<file path="src/rtl/bus_dma_master.sv">
// Single-channel bus copy engine: reads a word from the source range,
// writes it to the destination range, and repeats for the requested length.
module bus_dma_master #(
  parameter int AW = 8,
  parameter int DW = 32
) (
  input  logic          clk,
  input  logic          reset_n,
  input  logic          start,
  input  logic [AW-1:0] src_addr,
  input  logic [AW-1:0] dst_addr,
  input  logic [7:0]    length,
  output logic          busy,
  output logic          done,
  output logic          m_req,
  input  logic          m_grant,
  output logic          m_wr,
  output logic [AW-1:0] m_address,
  output logic [DW-1:0] m_dout,
  input  logic [DW-1:0] m_din
);

  typedef enum logic [2:0] {
    S_IDLE,
    S_REQ,
    S_RD,
    S_RDW,
    S_WR,
    S_DONE
  } state_t;

  state_t        r_state;
  logic [AW-1:0] r_src;
  logic [AW-1:0] r_dst;
  logic [7:0]    r_cnt;
  logic [DW-1:0] r_data;
  logic          r_busy;
  logic          r_done;
  logic          r_req;
  logic          r_wr;
  logic [AW-1:0] r_addr;

  logic [AW-1:0] w_src_nx;
  logic [AW-1:0] w_dst_nx;
  logic          w_last;

  // Pointers wrap naturally at the address width.
  assign w_src_nx = r_src + 1'b1;
  assign w_dst_nx = r_dst + 1'b1;
  assign w_last   = (r_cnt == 8'd1);

  assign busy      = r_busy;
  assign done      = r_done;
  assign m_req     = r_req;
  assign m_wr      = r_wr;
  assign m_address = r_addr;
  assign m_dout    = r_data;

  // Transfer FSM; bus outputs are registered alongside the state.
  always_ff @(posedge clk or negedge reset_n) begin
    if (!reset_n) begin
      r_state <= S_IDLE;
      r_src   <= '0;
      r_dst   <= '0;
      r_cnt   <= '0;
      r_data  <= '0;
      r_busy  <= 1'b0;
      r_done  <= 1'b0;
      r_req   <= 1'b0;
      r_wr    <= 1'b0;
      r_addr  <= '0;
    end else begin
      r_done <= 1'b0;
      unique case (r_state)
        S_IDLE: begin
          if (start) begin
            r_src <= src_addr;
            r_dst <= dst_addr;
            r_cnt <= length;
            if (length == 8'd0) begin
              r_state <= S_DONE;
              r_done  <= 1'b1;
            end else begin
              r_state <= S_REQ;
              r_busy  <= 1'b1;
              r_req   <= 1'b1;
            end
          end
        end
        S_REQ: begin
          if (m_grant) begin
            r_state <= S_RD;
            r_wr    <= 1'b0;
            r_addr  <= r_src;
          end
        end
        S_RD: begin
          if (m_grant) begin
            r_state <= S_RDW;
          end
        end
        S_RDW: begin
          if (m_grant) begin
            r_state <= S_WR;
            r_data  <= m_din;
            r_wr    <= 1'b1;
            r_addr  <= r_dst;
          end
        end
        S_WR: begin
          if (m_grant) begin
            r_src <= w_src_nx;
            r_dst <= w_dst_nx;
            r_cnt <= r_cnt - 8'd1;
            r_wr  <= 1'b0;
            if (w_last) begin
              r_state <= S_DONE;
              r_done  <= 1'b1;
              r_busy  <= 1'b0;
              r_req   <= 1'b0;
            end else begin
              r_state <= S_RD;
              r_addr  <= w_src_nx;
            end
          end
        end
        S_DONE: begin
          r_state <= S_IDLE;
        end
        default: begin
          r_state <= S_IDLE;
          r_busy  <= 1'b0;
          r_req   <= 1'b0;
          r_wr    <= 1'b0;
        end
      endcase
    end
  end

endmodule

</file>
<file path="config.mk">
export PLATFORM = asap7
export DESIGN_NAME = bus_dma_master
export DESIGN_NICKNAME = d
export VERILOG_FILES = /design/src/rtl/bus_dma_master.sv
export SDC_FILE = /design/constraint.sdc
export NUM_CORES = 1
export LEC_CHECK = 0
export BUFFER_PORTS_ARGS = -buffer_cell BUFx2_ASAP7_75t_R
export CORE_ASPECT_RATIO = 0.8
export CORE_MARGIN = 2
export CORE_UTILIZATION = 45
export CORNER = BC
export DETAILED_ROUTE_END_ITERATION = 7
export PLACE_DENSITY = 0.66
export SLEW_MARGIN = 10
export SYNTH_ARGS = -nofsm -noshare
export SYNTH_HDL_FRONTEND = slang
export SYNTH_SLANG_ARGS = --single-unit
</file>
<file path="constraint.sdc">
# times in ps, capacitances in fF
create_clock -name clk -period 400 [get_ports clk]
set_input_delay 20 -clock clk [delete_from_list [all_inputs] [get_ports clk]]
set_output_delay 20 -clock clk [all_outputs]
set_load 1 [all_outputs]
</file>
After elaboration in Yosys (flattened, before gate mapping)
Index checks and enable logic that the tools add are counted.
{"block": "totals", "out_inout_bits": 44, "elab_cells": 77, "in_bits": 60, "reg_bits": 70}
{"block": "op_classes", "reduce_logical": 13, "n_bitwise": 2, "addsub": 3, "n_mux": 35, "eq_ne": 15}
{"operator": "$mux 8", "n": 10}
{"operator": "$pmux 8 s2", "n": 3}
{"operator": "$pmux 8 s3", "n": 1}
{"operator": "$mux 3", "n": 7}
{"operator": "$add 8x1->8 const B", "n": 2}
{"operator": "$ne 2x2->1 const B", "n": 8}
{"operator": "$pmux 3 s5", "n": 1}
{"operator": "$reduce_and 5->1", "n": 3}
{"operator": "$mux 1", "n": 10}
{"operator": "$eq 8x1->1 const B", "n": 1}
{"operator": "$logic_not 8->1", "n": 1}
{"operator": "$sub 8x1->8 const B", "n": 1}
{"operator": "$eq 3x2->1 const B", "n": 2}
{"operator": "$eq 3x3->1 const B", "n": 2}
{"operator": "$pmux 1 s3", "n": 2}
{"operator": "$reduce_and 3->1", "n": 2}
{"operator": "$reduce_or 4->1", "n": 1}
{"operator": "$eq 3x1->1 const B", "n": 1}
{"operator": "$logic_not 3->1", "n": 1}
{"operator": "$reduce_bool 3->1", "n": 1}
{"operator": "$reduce_or 3->1", "n": 1}
{"operator": "$ne 2x1->1 const B", "n": 1}
{"operator": "$not 1->1", "n": 2}
{"operator": "$pmux 1 s2", "n": 1}
{"operator": "3 further kinds", "n": 3}

Longest topological paths before layout
Gate-level depths: netlist of the first run.
{"block": "depth", "word_depth": 4, "ltp_mapped": 7, "mapped_depth_nobuf": 5}

Least setup slack after synthesis of the first run
No wires, ideal clock.
{"block": "synth_timing", "path_type": "reg2reg", "startpoint": "register r_state[0]", "endpoint": "register r_addr[1], in the netlist m_address[1]", "stages_incl_launch_ff": 7, "setup_ps": 15.2, "t_arrival_ps": 173.8, "n_path_buf": 1, "setup_slack_ps": 211.1, "period_less_slack_ps": 188.9, "required_ps": 384.8, "path_cell_list": "DFFASRHQNx1 -> BUFx6f -> AND2x4 -> AND5x2 -> AOI221x1 -> OA211x2 -> AOI21x1"}
{"block": "synth_via", "elab_chain_cells": 3, "word_cells_on_any_way": 10, "cone_classes": "eq/ne: 7; mux: 1; reduce/logical: 2"}
{"item": "start: declaration", "line_no": "32", "source": "state_t r_state;"}
{"item": "start signal: assignment", "line_no": "62", "source": "r_state <= S_IDLE;"}
{"item": "start signal: assignment", "line_no": "81", "source": "r_state <= S_DONE;"}
{"item": "start signal: assignment", "line_no": "84", "source": "r_state <= S_REQ;"}
{"item": "$eq 3x3->1, or another cell as far along", "line_no": "74", "source": "unique case (r_state)"}
{"item": "$ne 2x2->1 (no line) or $reduce_bool 3->1 (tied branches)"}
{"item": "$reduce_and 5->1 (no line)"}
{"item": "end signal: assignment", "line_no": "94", "source": "r_addr <= r_src;"}
{"item": "end signal: assignment", "line_no": "107", "source": "r_addr <= r_dst;"}
{"item": "end signal: assignment", "line_no": "123", "source": "r_addr <= w_src_nx;"}
{"item": "end: declaration", "line_no": "41", "source": "logic [AW-1:0] r_addr;"}
Parallel ways exist; a longest one is shown, timed or not.
A chain may end at the register's enable or synchronous reset.

Worst setup path in the final report of the first run
{"block": "layout_timing", "startpoint": "register r_state[2]", "endpoint": "register r_addr[2], in the netlist m_address[2]"}
The elaborated chain is that of the path after synthesis.

==> results_dict.tcl, run 1 <==
set metrics [dict create \
    viasPerCell 6.828 \
    ys.flop_type "DFFASRHQNx1" \
    gp_congestion 0.5652 \
    max_cap_violations 0 \
    powerDensity_nw_per_um2 19790 \
    power.total_w 0.001493 \
    required_ps 433 \
    post-cts-setup-buffer-count 0 \
    critPathLaunchType "register" \
    cp-end-kind "register" \
    worstHoldPathType "in2reg" \
    crit_path_cell_trace "INVx1 > NAND2x1 > AOI221x1 > OA211x2 > AOI21x1" \
    grt_pass1_vias 4321 \
    fmax_ghz 3.459 \
    tns_ps 0 \
    status "completed" \
    yosysTopAreaCell "DFFASRHQNx1" \
    async_flop_share 1.000 \
    die-area_um2 237.7 \
    p_leak_nw 35.06 \
    finalCritPeriodShare 0.7228 \
    insertion_delay_ps 48 \
    ios 104 \
    die_h_um 14.20 \
    synthTopCellsByArea "DFFASRHQNx1 45%, AO21x1 8.7%, AND3x1 6.1%, INVx1 5.3%, OA21x2 3.8%" \
    path_clk_slew_ps 18 \
    yosysWarningCount 1 \
    syn_to_final_growth_pct 28.96 \
    die_width_um 16.75 \
    drt-total-wl_um 1465 \
    seq_area_frac_synth 0.4536 \
    fin_nets 707 \
    drt-pass1-iter-count 4 \
    clkSinkCount 70 \
    setup_violations 0 \
    synth_compound_area_frac 0.2787 \
    synth_comb_area_leader "compound AO/OA/AOI/OAI gates" \
    numCtsBuffers 9 \
    crit_fanout 22 \
    overflow 0 \
    avgSynthCellArea_um2 0.1367 \
    clockBufferDepth 2 \
    grt_max_degree 50 \
    cts-root-buf "BUFx4" \
    rows 37 \
    vias 4957 \
    start_util 0.4614 \
    worstMarginPinSlew_ps 184.8 \
    portBuffers 103 \
    drive_gt1_frac 0.3666 \
    synth_fa_ha_area_frac 0 \
    cts_tree "done" \
    slowest_stage "NAND2x1" \
    diodes 0 \
    place_hpwl_um 1031 \
    coreArea_um2 126.8 \
    drc 0 \
    arrival_ps 323 \
    syn_inst 428 \
    rsz0062_at_grt "false" \
    groute.usage.overall 0.07347 \
    synth_xor_area_frac 0.008475 \
    grt_pass1_wl_um 2266 \
    synth_area_um2 58.50 \
    drt-wirelength-per-cell_um 2.018 \
    htree_levels 3 \
    first_iter_violations 151 \
    netlist-cell-type-count 36 \
    ys_seq_elements 70 \
    crit_type "reg2reg" \
    synth_commonest_cells "71 x INVx1, 70 x DFFASRHQNx1, 58 x AO21x1" \
    postRouteAntennaNets 0 \
    ir_worst_vdd_mv 4.321 \
    worst_path_largest_cell_delay_ps 69 \
    synth_simple_gate_area_share 0.1625 \
    maxSlewHeadroom 0.4224 \
    hold_violations 0 \
    slew_viol_final 0 \
    clock_skew_ps 3.291 \
    synth.most_common_cell "INVx1" \
    fin_crit_ps 289.1 \
    synth_top_area_share 0.4536 \
]
[per-stage QoR]
step	hold WS [ps]	instances	area [um2]	utilization	worst slack [ps]
CTS	1.654	725	75.36	0.5945	116.9
detailed placement	36.68	648	69.17	0.5456	120.8
global route	0.4864	726	75.44	0.5951	101.4
finish	3.253	726	75.44	0.5951	110.9
global placement	36.09	648	69.17	0.5456	125.3
floorplan	3.097	497	61.51	-	211.1
[power breakdown]
part	total [W]	internal (W)	switching, W
sequential	0.000554	0.000438	0.000116
combinational	0.000749	0.000369	0.000380
clock	0.000191	0.0000910	0.0000995
total	0.00149	0.000898	0.000595
[sequential cells by signal, indices dropped and copies added (netlist names)]
signal	count
r_state	3
m_wr	1
done	1
m_req	1
m_dout	32
r_src	8
r_dst	8
r_cnt	8
m_address	8
[layer usage]
layer  part of all wire  wire length (um)  up-vias  track usage
M7                    0                 0        -            0
M4                 0.11               156       76      0.02899
M5                0.057                84        0      0.02262
M3                 0.45               659      368       0.1367
M6                    0                 0        0            0
M1                    -                 -     1849            -
M2                 0.39               565     2664       0.1723
[repair_timing]
action                    4_1_cts  5_1_grt
hold endpoints to repair       53        3
resized for setup               0        0
hold buffers                   61        1
[logic make-up after synthesis]
group                  Yosys count
buffers and inverters          103
AO/OA/AOI/OAI                  151
AND/OR/NAND/NOR                100
other                            1
XOR/XNOR                         3
flip-flops                      70
[critical path, delay by kind of cell, from the launching register on]
kind,cells,cell delay [ps]
AOI/OAI and AO/OA,3,108
DFF,1,44
buffers and inverters,1,48
and+or+nand+nor,1,69
[path summary, 6_finish.rpt]
check | startpoint | depth (start not counted) | endpoint | slack, ps
setup / recovery | r_state[2] | 5 | m_address[2] | 111
hold / removal | dst_addr[2] | 3 | r_dst[2] | 3
setup reg to reg | r_state[2] | 5 | m_address[2] | 111
hold reg to reg | m_address[5] | 1 | m_address[5] | 39
max in group asynchronous | reset_n | 3 | r_dst[0] | 311
min in group asynchronous | reset_n | 2 | m_dout[14] | 5
[area by class of cell]
class	count	area (um2)
Inverter	72	3.164
Clock inverter	4	0.3499
Timing Repair Buffer	170	12.47
Fill cell	706	51.34
Clock buffer	12	1.400
Tap cell	74	2.158
Tie cell	70	3.062
Multi-Input combinational cell	254	26.30
Sequential cell	70	26.54
[placed cells by master, fill, tap and decap left out, drive strengths merged, types with 5 or more instances in the layout]
master | netlist | routed
AO32 | 10 | 10
AND2 | 10 | 10
AO221 | 5 | 5
INV | 72 | 76
OR3 | 13 | 13
BUF | 31 | 182
AND3 | 41 | 41
AOI21 | 15 | 15
NOR2 | 5 | 5
TIEHI | 1 | 70
OAI21 | 10 | 10
AO21 | 59 | 59
OA21 | 22 | 22
OR4 | 6 | 6
AOI22 | 6 | 6
DFFASRHQN | 70 | 70
NAND2 | 12 | 12
OAI22 | 6 | 6
OA211 | 12 | 12
Note: power is estimated with default switching activity, not from simulation.
==> run 2: changes to the inputs <==
Settings changed: ABC_AREA from default to 1.
Clock period 400 ps to 270 ps, I/O delays scaled along.
==> results_dict.tcl, run 2 <==
set metrics [dict create \
    syn_inst 489 \
    intPower_w 0.001510 \
    slowest_stage "DFFASRHQNx1" \
    groute.usage.overall 0.07071 \
    grt_pass1_wl_um 2368 \
    timing.rr.end "m_dout[24]" \
    worst_path_largest_cell_delay_ps 74 \
    seq_area_frac_synth 0.4109 \
    synthTopCellsByArea "DFFASRHQNx1 41%, NOR2x1 11%, NAND2x1 9.6%, OAI21x1 8.5%, AO21x1 7.0%" \
    post-cts-setup-buffer-count 0 \
    drt-total-wl_um 1497 \
    fmax_ghz 3.882 \
    worstMarginPinSlew_ps 125.5 \
    rows 39 \
    cts_tree "done" \
    p_seq_frac 0.319 \
    cpLargestDelayFamily "simple AND/OR/NAND/NOR gates" \
    critPathLaunchType "register" \
    ir_worst_vdd_mv 8.116 \
    ys_seq_elements 70 \
    clkSinkCount 70 \
    drive_gt1_frac 0.3870 \
    gp_congestion 0.5770 \
    crit_path_cell_trace "NAND2x1 > NOR2x2 > BUFx6f > NOR2x1 > AO21x1 > BUFx2" \
    synth_commonest_cells "80 x NOR2x1, 71 x NAND2x1, 70 x DFFASRHQNx1, 70 x INVx1, 52 x AO21x1" \
    avgSynthCellArea_um2 0.1321 \
    r2r_start "r_state[2]" \
    fin_crit_ps 257.6 \
    insertion_delay_ps 49 \
    final_cell_mix "242 x BUFx2, 79 x NOR2x1, 71 x NAND2x1" \
    arrival_ps 292 \
    yosysWarningCount 1 \
    pwr-share-comb 0.573 \
    netSwitchingPower_w 0.001196 \
    n_fill_cell 728 \
    required_ps 304 \
    largest_register_ffs 32 \
    wl_m2_um 645 \
    rsz0062_at_grt "false" \
    portBuffers 103 \
    place_hpwl_um 1067 \
    max_cap_violations 0 \
    seqCellArea_um2 26.54 \
    yosysTopAreaCell "DFFASRHQNx1" \
    cts-root-buf "BUFx4" \
    multiInputGateArea_um2 32.57 \
    drt-wirelength-per-cell_um 1.703 \
    maxSlewHeadroom 0.6077 \
    start_util 0.4598 \
    swShare 0.4419 \
    setup_violations 0 \
    async_flop_share 1.000 \
    finalCritPeriodShare 0.9541 \
    cp-end-kind "register" \
    synth.most_common_cell "NOR2x1" \
    dpl-instance-area_um2 75.95 \
    min_to "r_src[0]" \
    hold_start "src_addr[0]" \
    numCtsBuffers 9 \
    overflow 0 \
    ys.flop_type "DFFASRHQNx1" \
    worstHoldPathType "in2reg" \
    synth_area_um2 64.58 \
    path_clk_slew_ps 19 \
    slew_viol_final 0 \
    powerDensity_nw_per_um2 30720 \
    viasPerCell 5.952 \
    die_h_um 14.71 \
    power.total_w 0.002707 \
    path_buf_inv 2 \
    synth_top_area_share 0.4109 \
    die_width_um 17.39 \
    wl_m3_um 651 \
    die-area_um2 255.9 \
    diodes 0 \
    dr_wl_m4_um 148 \
    fin_nets 856 \
    reg2reg_slack_ps 12 \
    ios 104 \
    clock_skew_ps 3.689 \
    crit_fanout 65 \
    grt_max_degree 66 \
    tns_ps 0 \
    fin_util 0.6272 \
    p_leak_nw 42.72 \
    vias 5232 \
    final_cell_area_um2 88.09 \
    hold_violations 0 \
    drc 0 \
    crit_type "reg2reg" \
    final_common_cell "BUFx2" \
    drt-pass1-iter-count 3 \
    syn_to_final_growth_pct 36.42 \
    coreArea_um2 140.4 \
    status "completed" \
    grt_pass1_vias 4828 \
    postRouteAntennaNets 0 \
    netlist-cell-type-count 27 \
    clockBufferDepth 2 \
    instances_no_fill 879 \
    power.share.clock 0.108 \
    whs_path_depth 5 \
    place_inst 724 \
    reg2reg_depth 6 \
    first_iter_violations 94 \
    htree_levels 3 \
]
[run 2: changes by cell type in the layout (fill, tap and decap cells not counted), sizes merged, moves of 11 or more]
| cell | change |
|---|---|
| BUF | +79 |
| OA21 | -11 |
| NOR2 | +78 |
| OA211 | -12 |
| OAI21 | +37 |
| NAND2 | +67 |
| OR3 | -13 |
| AND3 | -39 |
[run 2: logic make-up (layout without fill, tap and decap cells)]
family / count (synthesis) / in the layout / synth area share
and+or+nand+nor: 183 / 183 / 0.2662
AOI/OAI and AO/OA: 131 / 131 / 0.2125
buffers and inverters: 94 / 337 / 0.08490
DFF: 70 / 70 / 0.4109
xor gates and xnor gates: 10 / 10 / 0.02484
other: 1 / 70 / 0.0006774
[run 2: how the worst max path moves through the flow]
stage,start,end,slack [ps],depth (start not counted)
after global placement,r_state[1],r_src[7],31,8
after global routing,r_state[1],r_dst[6],11,8
after floorplan,r_state[0],r_src[6],71,9
final,r_state[2],m_dout[24],12,6
after CTS,r_state[1],r_src[6],21,8
after detailed placement,r_state[1],r_dst[7],24,8
[run 2: worst min-delay path, delay by kind of cell]
family,cells,cell delay (ps)
AO/OA/AOI/OAI,2,20
buffers and inverters,2,23
AND/OR/NAND/NOR,1,7
[run 2: power groups by stage]
stage	logic (W)	registers (W)	clock network [W]
after floorplan	0.00125	0.000816	0
after global placement	0.00140	0.000871	0
after detailed placement	0.00141	0.000877	0
after CTS	0.00155	0.000864	0.000298
after global routing	0.00163	0.000878	0.000308
final	0.00155	0.000865	0.000292
[run 2: layout make-up]
| class | count | share of cell area |
|---|---|---|
| clock buffer | 11 | 0.01506 |
| clock inverter | 5 | 0.007779 |
| inverter | 71 | 0.03542 |
| multi-input combinational | 324 | 0.3697 |
| sequential | 70 | 0.3012 |
| tap | 78 | 0.02582 |
| tie | 70 | 0.03476 |
| timing repair buffer | 250 | 0.2102 |
[run 2: routing by layer]
| metal | track usage | vias to the layer above | share of wire |
|---|---|---|---|
| M4 | 0.03051 | 43 | 0.099 |
| M1 | - | 2066 | - |
| M5 | 0.01723 | 0 | 0.034 |
| M2 | 0.1704 | 2840 | 0.43 |
| M6 | 0 | 0 | 0 |
| M7 | 0 | - | 0 |
| M3 | 0.1289 | 283 | 0.43 |
[run 2: timing repair]
item | in CTS | in global routing
endpoints found under the hold margin | 94 | 9
hold buffers | 130 | 9
resized for setup | 0 | 0
[run 2: stage by stage]
step | worst slack [ps] | hold slack [ps]
4_1_cts | 20.86 | 0.07173
3_3_place_gp | 30.94 | 28.39
5_1_grt | 11.24 | 0.01470
3_5_place_dp | 24.00 | 28.49
2_1_floorplan | 71.08 | -3.404
6_report | 12.40 | 1.476
==> run 3: changes to the inputs <==
Settings changed: CELL_PAD_IN_SITES_DETAIL_PLACEMENT from default to 0, CELL_PAD_IN_SITES_GLOBAL_PLACEMENT from default to 1, CORE_UTILIZATION 45 to 44, CTS_BUF_LIST from default to BUFx16f_ASAP7_75t_R, PLACE_DENSITY 0.66 to 0.79, SETUP_SLACK_MARGIN from default to 30.0.
==> results_dict.tcl, run 3 (synthesized netlist as in run 2, its figures left out) <==
set metrics [dict create \
    status "completed" \
    reg2reg_slack_ps 44 \
    first_iter_violations 68 \
    r2r_start "r_state[0]" \
    cts_tree "done" \
    worstHoldPathType "in2reg" \
    finalCritPeriodShare 0.8383 \
    overflow 0 \
    drt-wirelength-per-cell_um 1.784 \
    numCtsBuffers 9 \
    seqCellArea_um2 26.54 \
    grt_pass1_wl_um 2264 \
    crit_path_start "r_state[0]" \
    clkSinkCount 70 \
    max_cap_violations 0 \
    die_width_um 17.54 \
    clock_skew_ps 2.452 \
    drive_gt1_frac 0.3109 \
    grt_pass1_vias 4421 \
    largest_register_ffs 32 \
    viasPerCell 5.985 \
    drt-total-wl_um 1413 \
    power.total_w 0.002832 \
    n_fill_cell 775 \
    min_to "m_dout[6]" \
    grt_max_degree 71 \
    crit_path_cell_trace "AND2x2 > NAND2x2 > BUFx3 > NAND2x1 > OAI21x1 > NOR2x1 > OAI21x1" \
    multiInputGateArea_um2 32.57 \
    diodes 0 \
    clockBufferDepth 2 \
    hold_violations 0 \
    ios 104 \
    coreArea_um2 141.6 \
    final_common_cell "BUFx2" \
    die-area_um2 260.3 \
    crit_fanout 13 \
    powerDensity_nw_per_um2 33950 \
    syn_to_final_growth_pct 29.22 \
    vias 4740 \
    rows 39 \
    worstMarginPinSlew_ps 141.4 \
    cpLargestDelayFamily "simple AND/OR/NAND/NOR gates" \
    drt-pass1-iter-count 2 \
    drc 0 \
    start_util 0.4561 \
    slew_viol_final 0 \
    slowest_stage "DFFASRHQNx1" \
    required_ps 291 \
    path_buf_inv 1 \
    setup_violations 0 \
    postRouteAntennaNets 0 \
    fin_crit_ps 226.3 \
    tns_ps 0 \
    rsz0062_at_grt "false" \
    gp_congestion 0.5831 \
    setup_slack_ps 43.66 \
    insertion_delay_ps 38 \
    p_leak_nw 41.47 \
    timing.rr.end "m_address[6]" \
    path_clk_slew_ps 9 \
    fmax_ghz 4.418 \
    htree_levels 3 \
    cp-end-kind "register" \
    die_h_um 14.84 \
    critPathLaunchType "register" \
    fin_nets 769 \
    groute.usage.overall 0.06649 \
    arrival_ps 248 \
    crit_type "reg2reg" \
    final_cell_mix "145 x BUFx2, 79 x NOR2x1, 71 x INVx1, 71 x NAND2x1" \
    whs_path_depth 3 \
    crit_top_cell "OAI21x1" \
    worst_path_largest_cell_delay_ps 54 \
    portBuffers 103 \
    fin_util 0.5893 \
    hold_start "m_din[6]" \
    cts-root-buf "BUFx16f" \
    reg2reg_depth 7 \
    place_hpwl_um 1056 \
    ir_worst_vdd_mv 9.277 \
    dp_slack_ps 20.12 \
    maxSlewHeadroom 0.5583 \
]
-- run 3: cell types whose count changed in the layout (fill, tap and decap cells not counted), sizes merged --
cell | previous run | this run
BUF | 261 | 172
INV | 75 | 78
CKINVDC | 1 | 0
-- run 3: routing by layer --
metal  GRT usage  wire length, um
M7             0                0
M6             0                0
M5       0.02059               53
M4       0.02722              155
M3        0.1195              621
M2        0.1605              582
-- run 3: repair_timing --
item,in CTS,in global routing
setup buffers,5,4
hold endpoints to repair,57,0
hold buffers,42,0
resized for setup,0,0
endpoints found under the setup margin,27,4
pin swaps,1,1
-- run 3: worst reg2reg max path, delay by kind of cell (launching register included) --
| kind | cells | stage delay, ps |
|---|---|---|
| DFF | 1 | 54 |
| buffers and inverters | 1 | 28 |
| AOI/OAI and AO/OA | 2 | 27 |
| and+or+nand+nor | 4 | 103 |
-- run 3: worst max-delay path by stage --
stage / slack, ps / to / cells after the start
after floorplan: 71 / r_src[6] / 9
after global placement: 25 / r_dst[3] / 6
after detailed placement: 20 / r_dst[4] / 6
after global routing: 33 / m_address[5] / 7
after CTS: 41 / r_src[6] / 8
final: 44 / m_address[6] / 7
-- run 3: report_power, final --
part           leakage, nW  switching, W  internal, W  total, W
Combinational         30.2      0.000822     0.000656   0.00148
Sequential            8.01      0.000189     0.000666  0.000855
Clock                 3.26      0.000186     0.000314  0.000499
Total                 41.5       0.00120      0.00164   0.00283
-- run 3: final cells by class --
cell class / instances / area share
Clock inverter: 7 / 0.005941
Tap cell: 78 / 0.02726
Sequential cell: 70 / 0.3180
Timing Repair Buffer: 163 / 0.1497
Clock buffer: 9 / 0.03460
Tie cell: 70 / 0.03669
Multi-Input combinational cell: 324 / 0.3904
Inverter: 71 / 0.03739
-- run 3: stage by stage --
stage                     std cells  instance area (um2)  hold slack (ps)
after floorplan                 558                67.59           -3.404
after global placement          725                76.15            28.36
after detailed placement        725                76.15            28.54
after CTS                       788                83.09          0.02676
after global routing            792                83.44          0.06984
final                           792                83.44            1.782
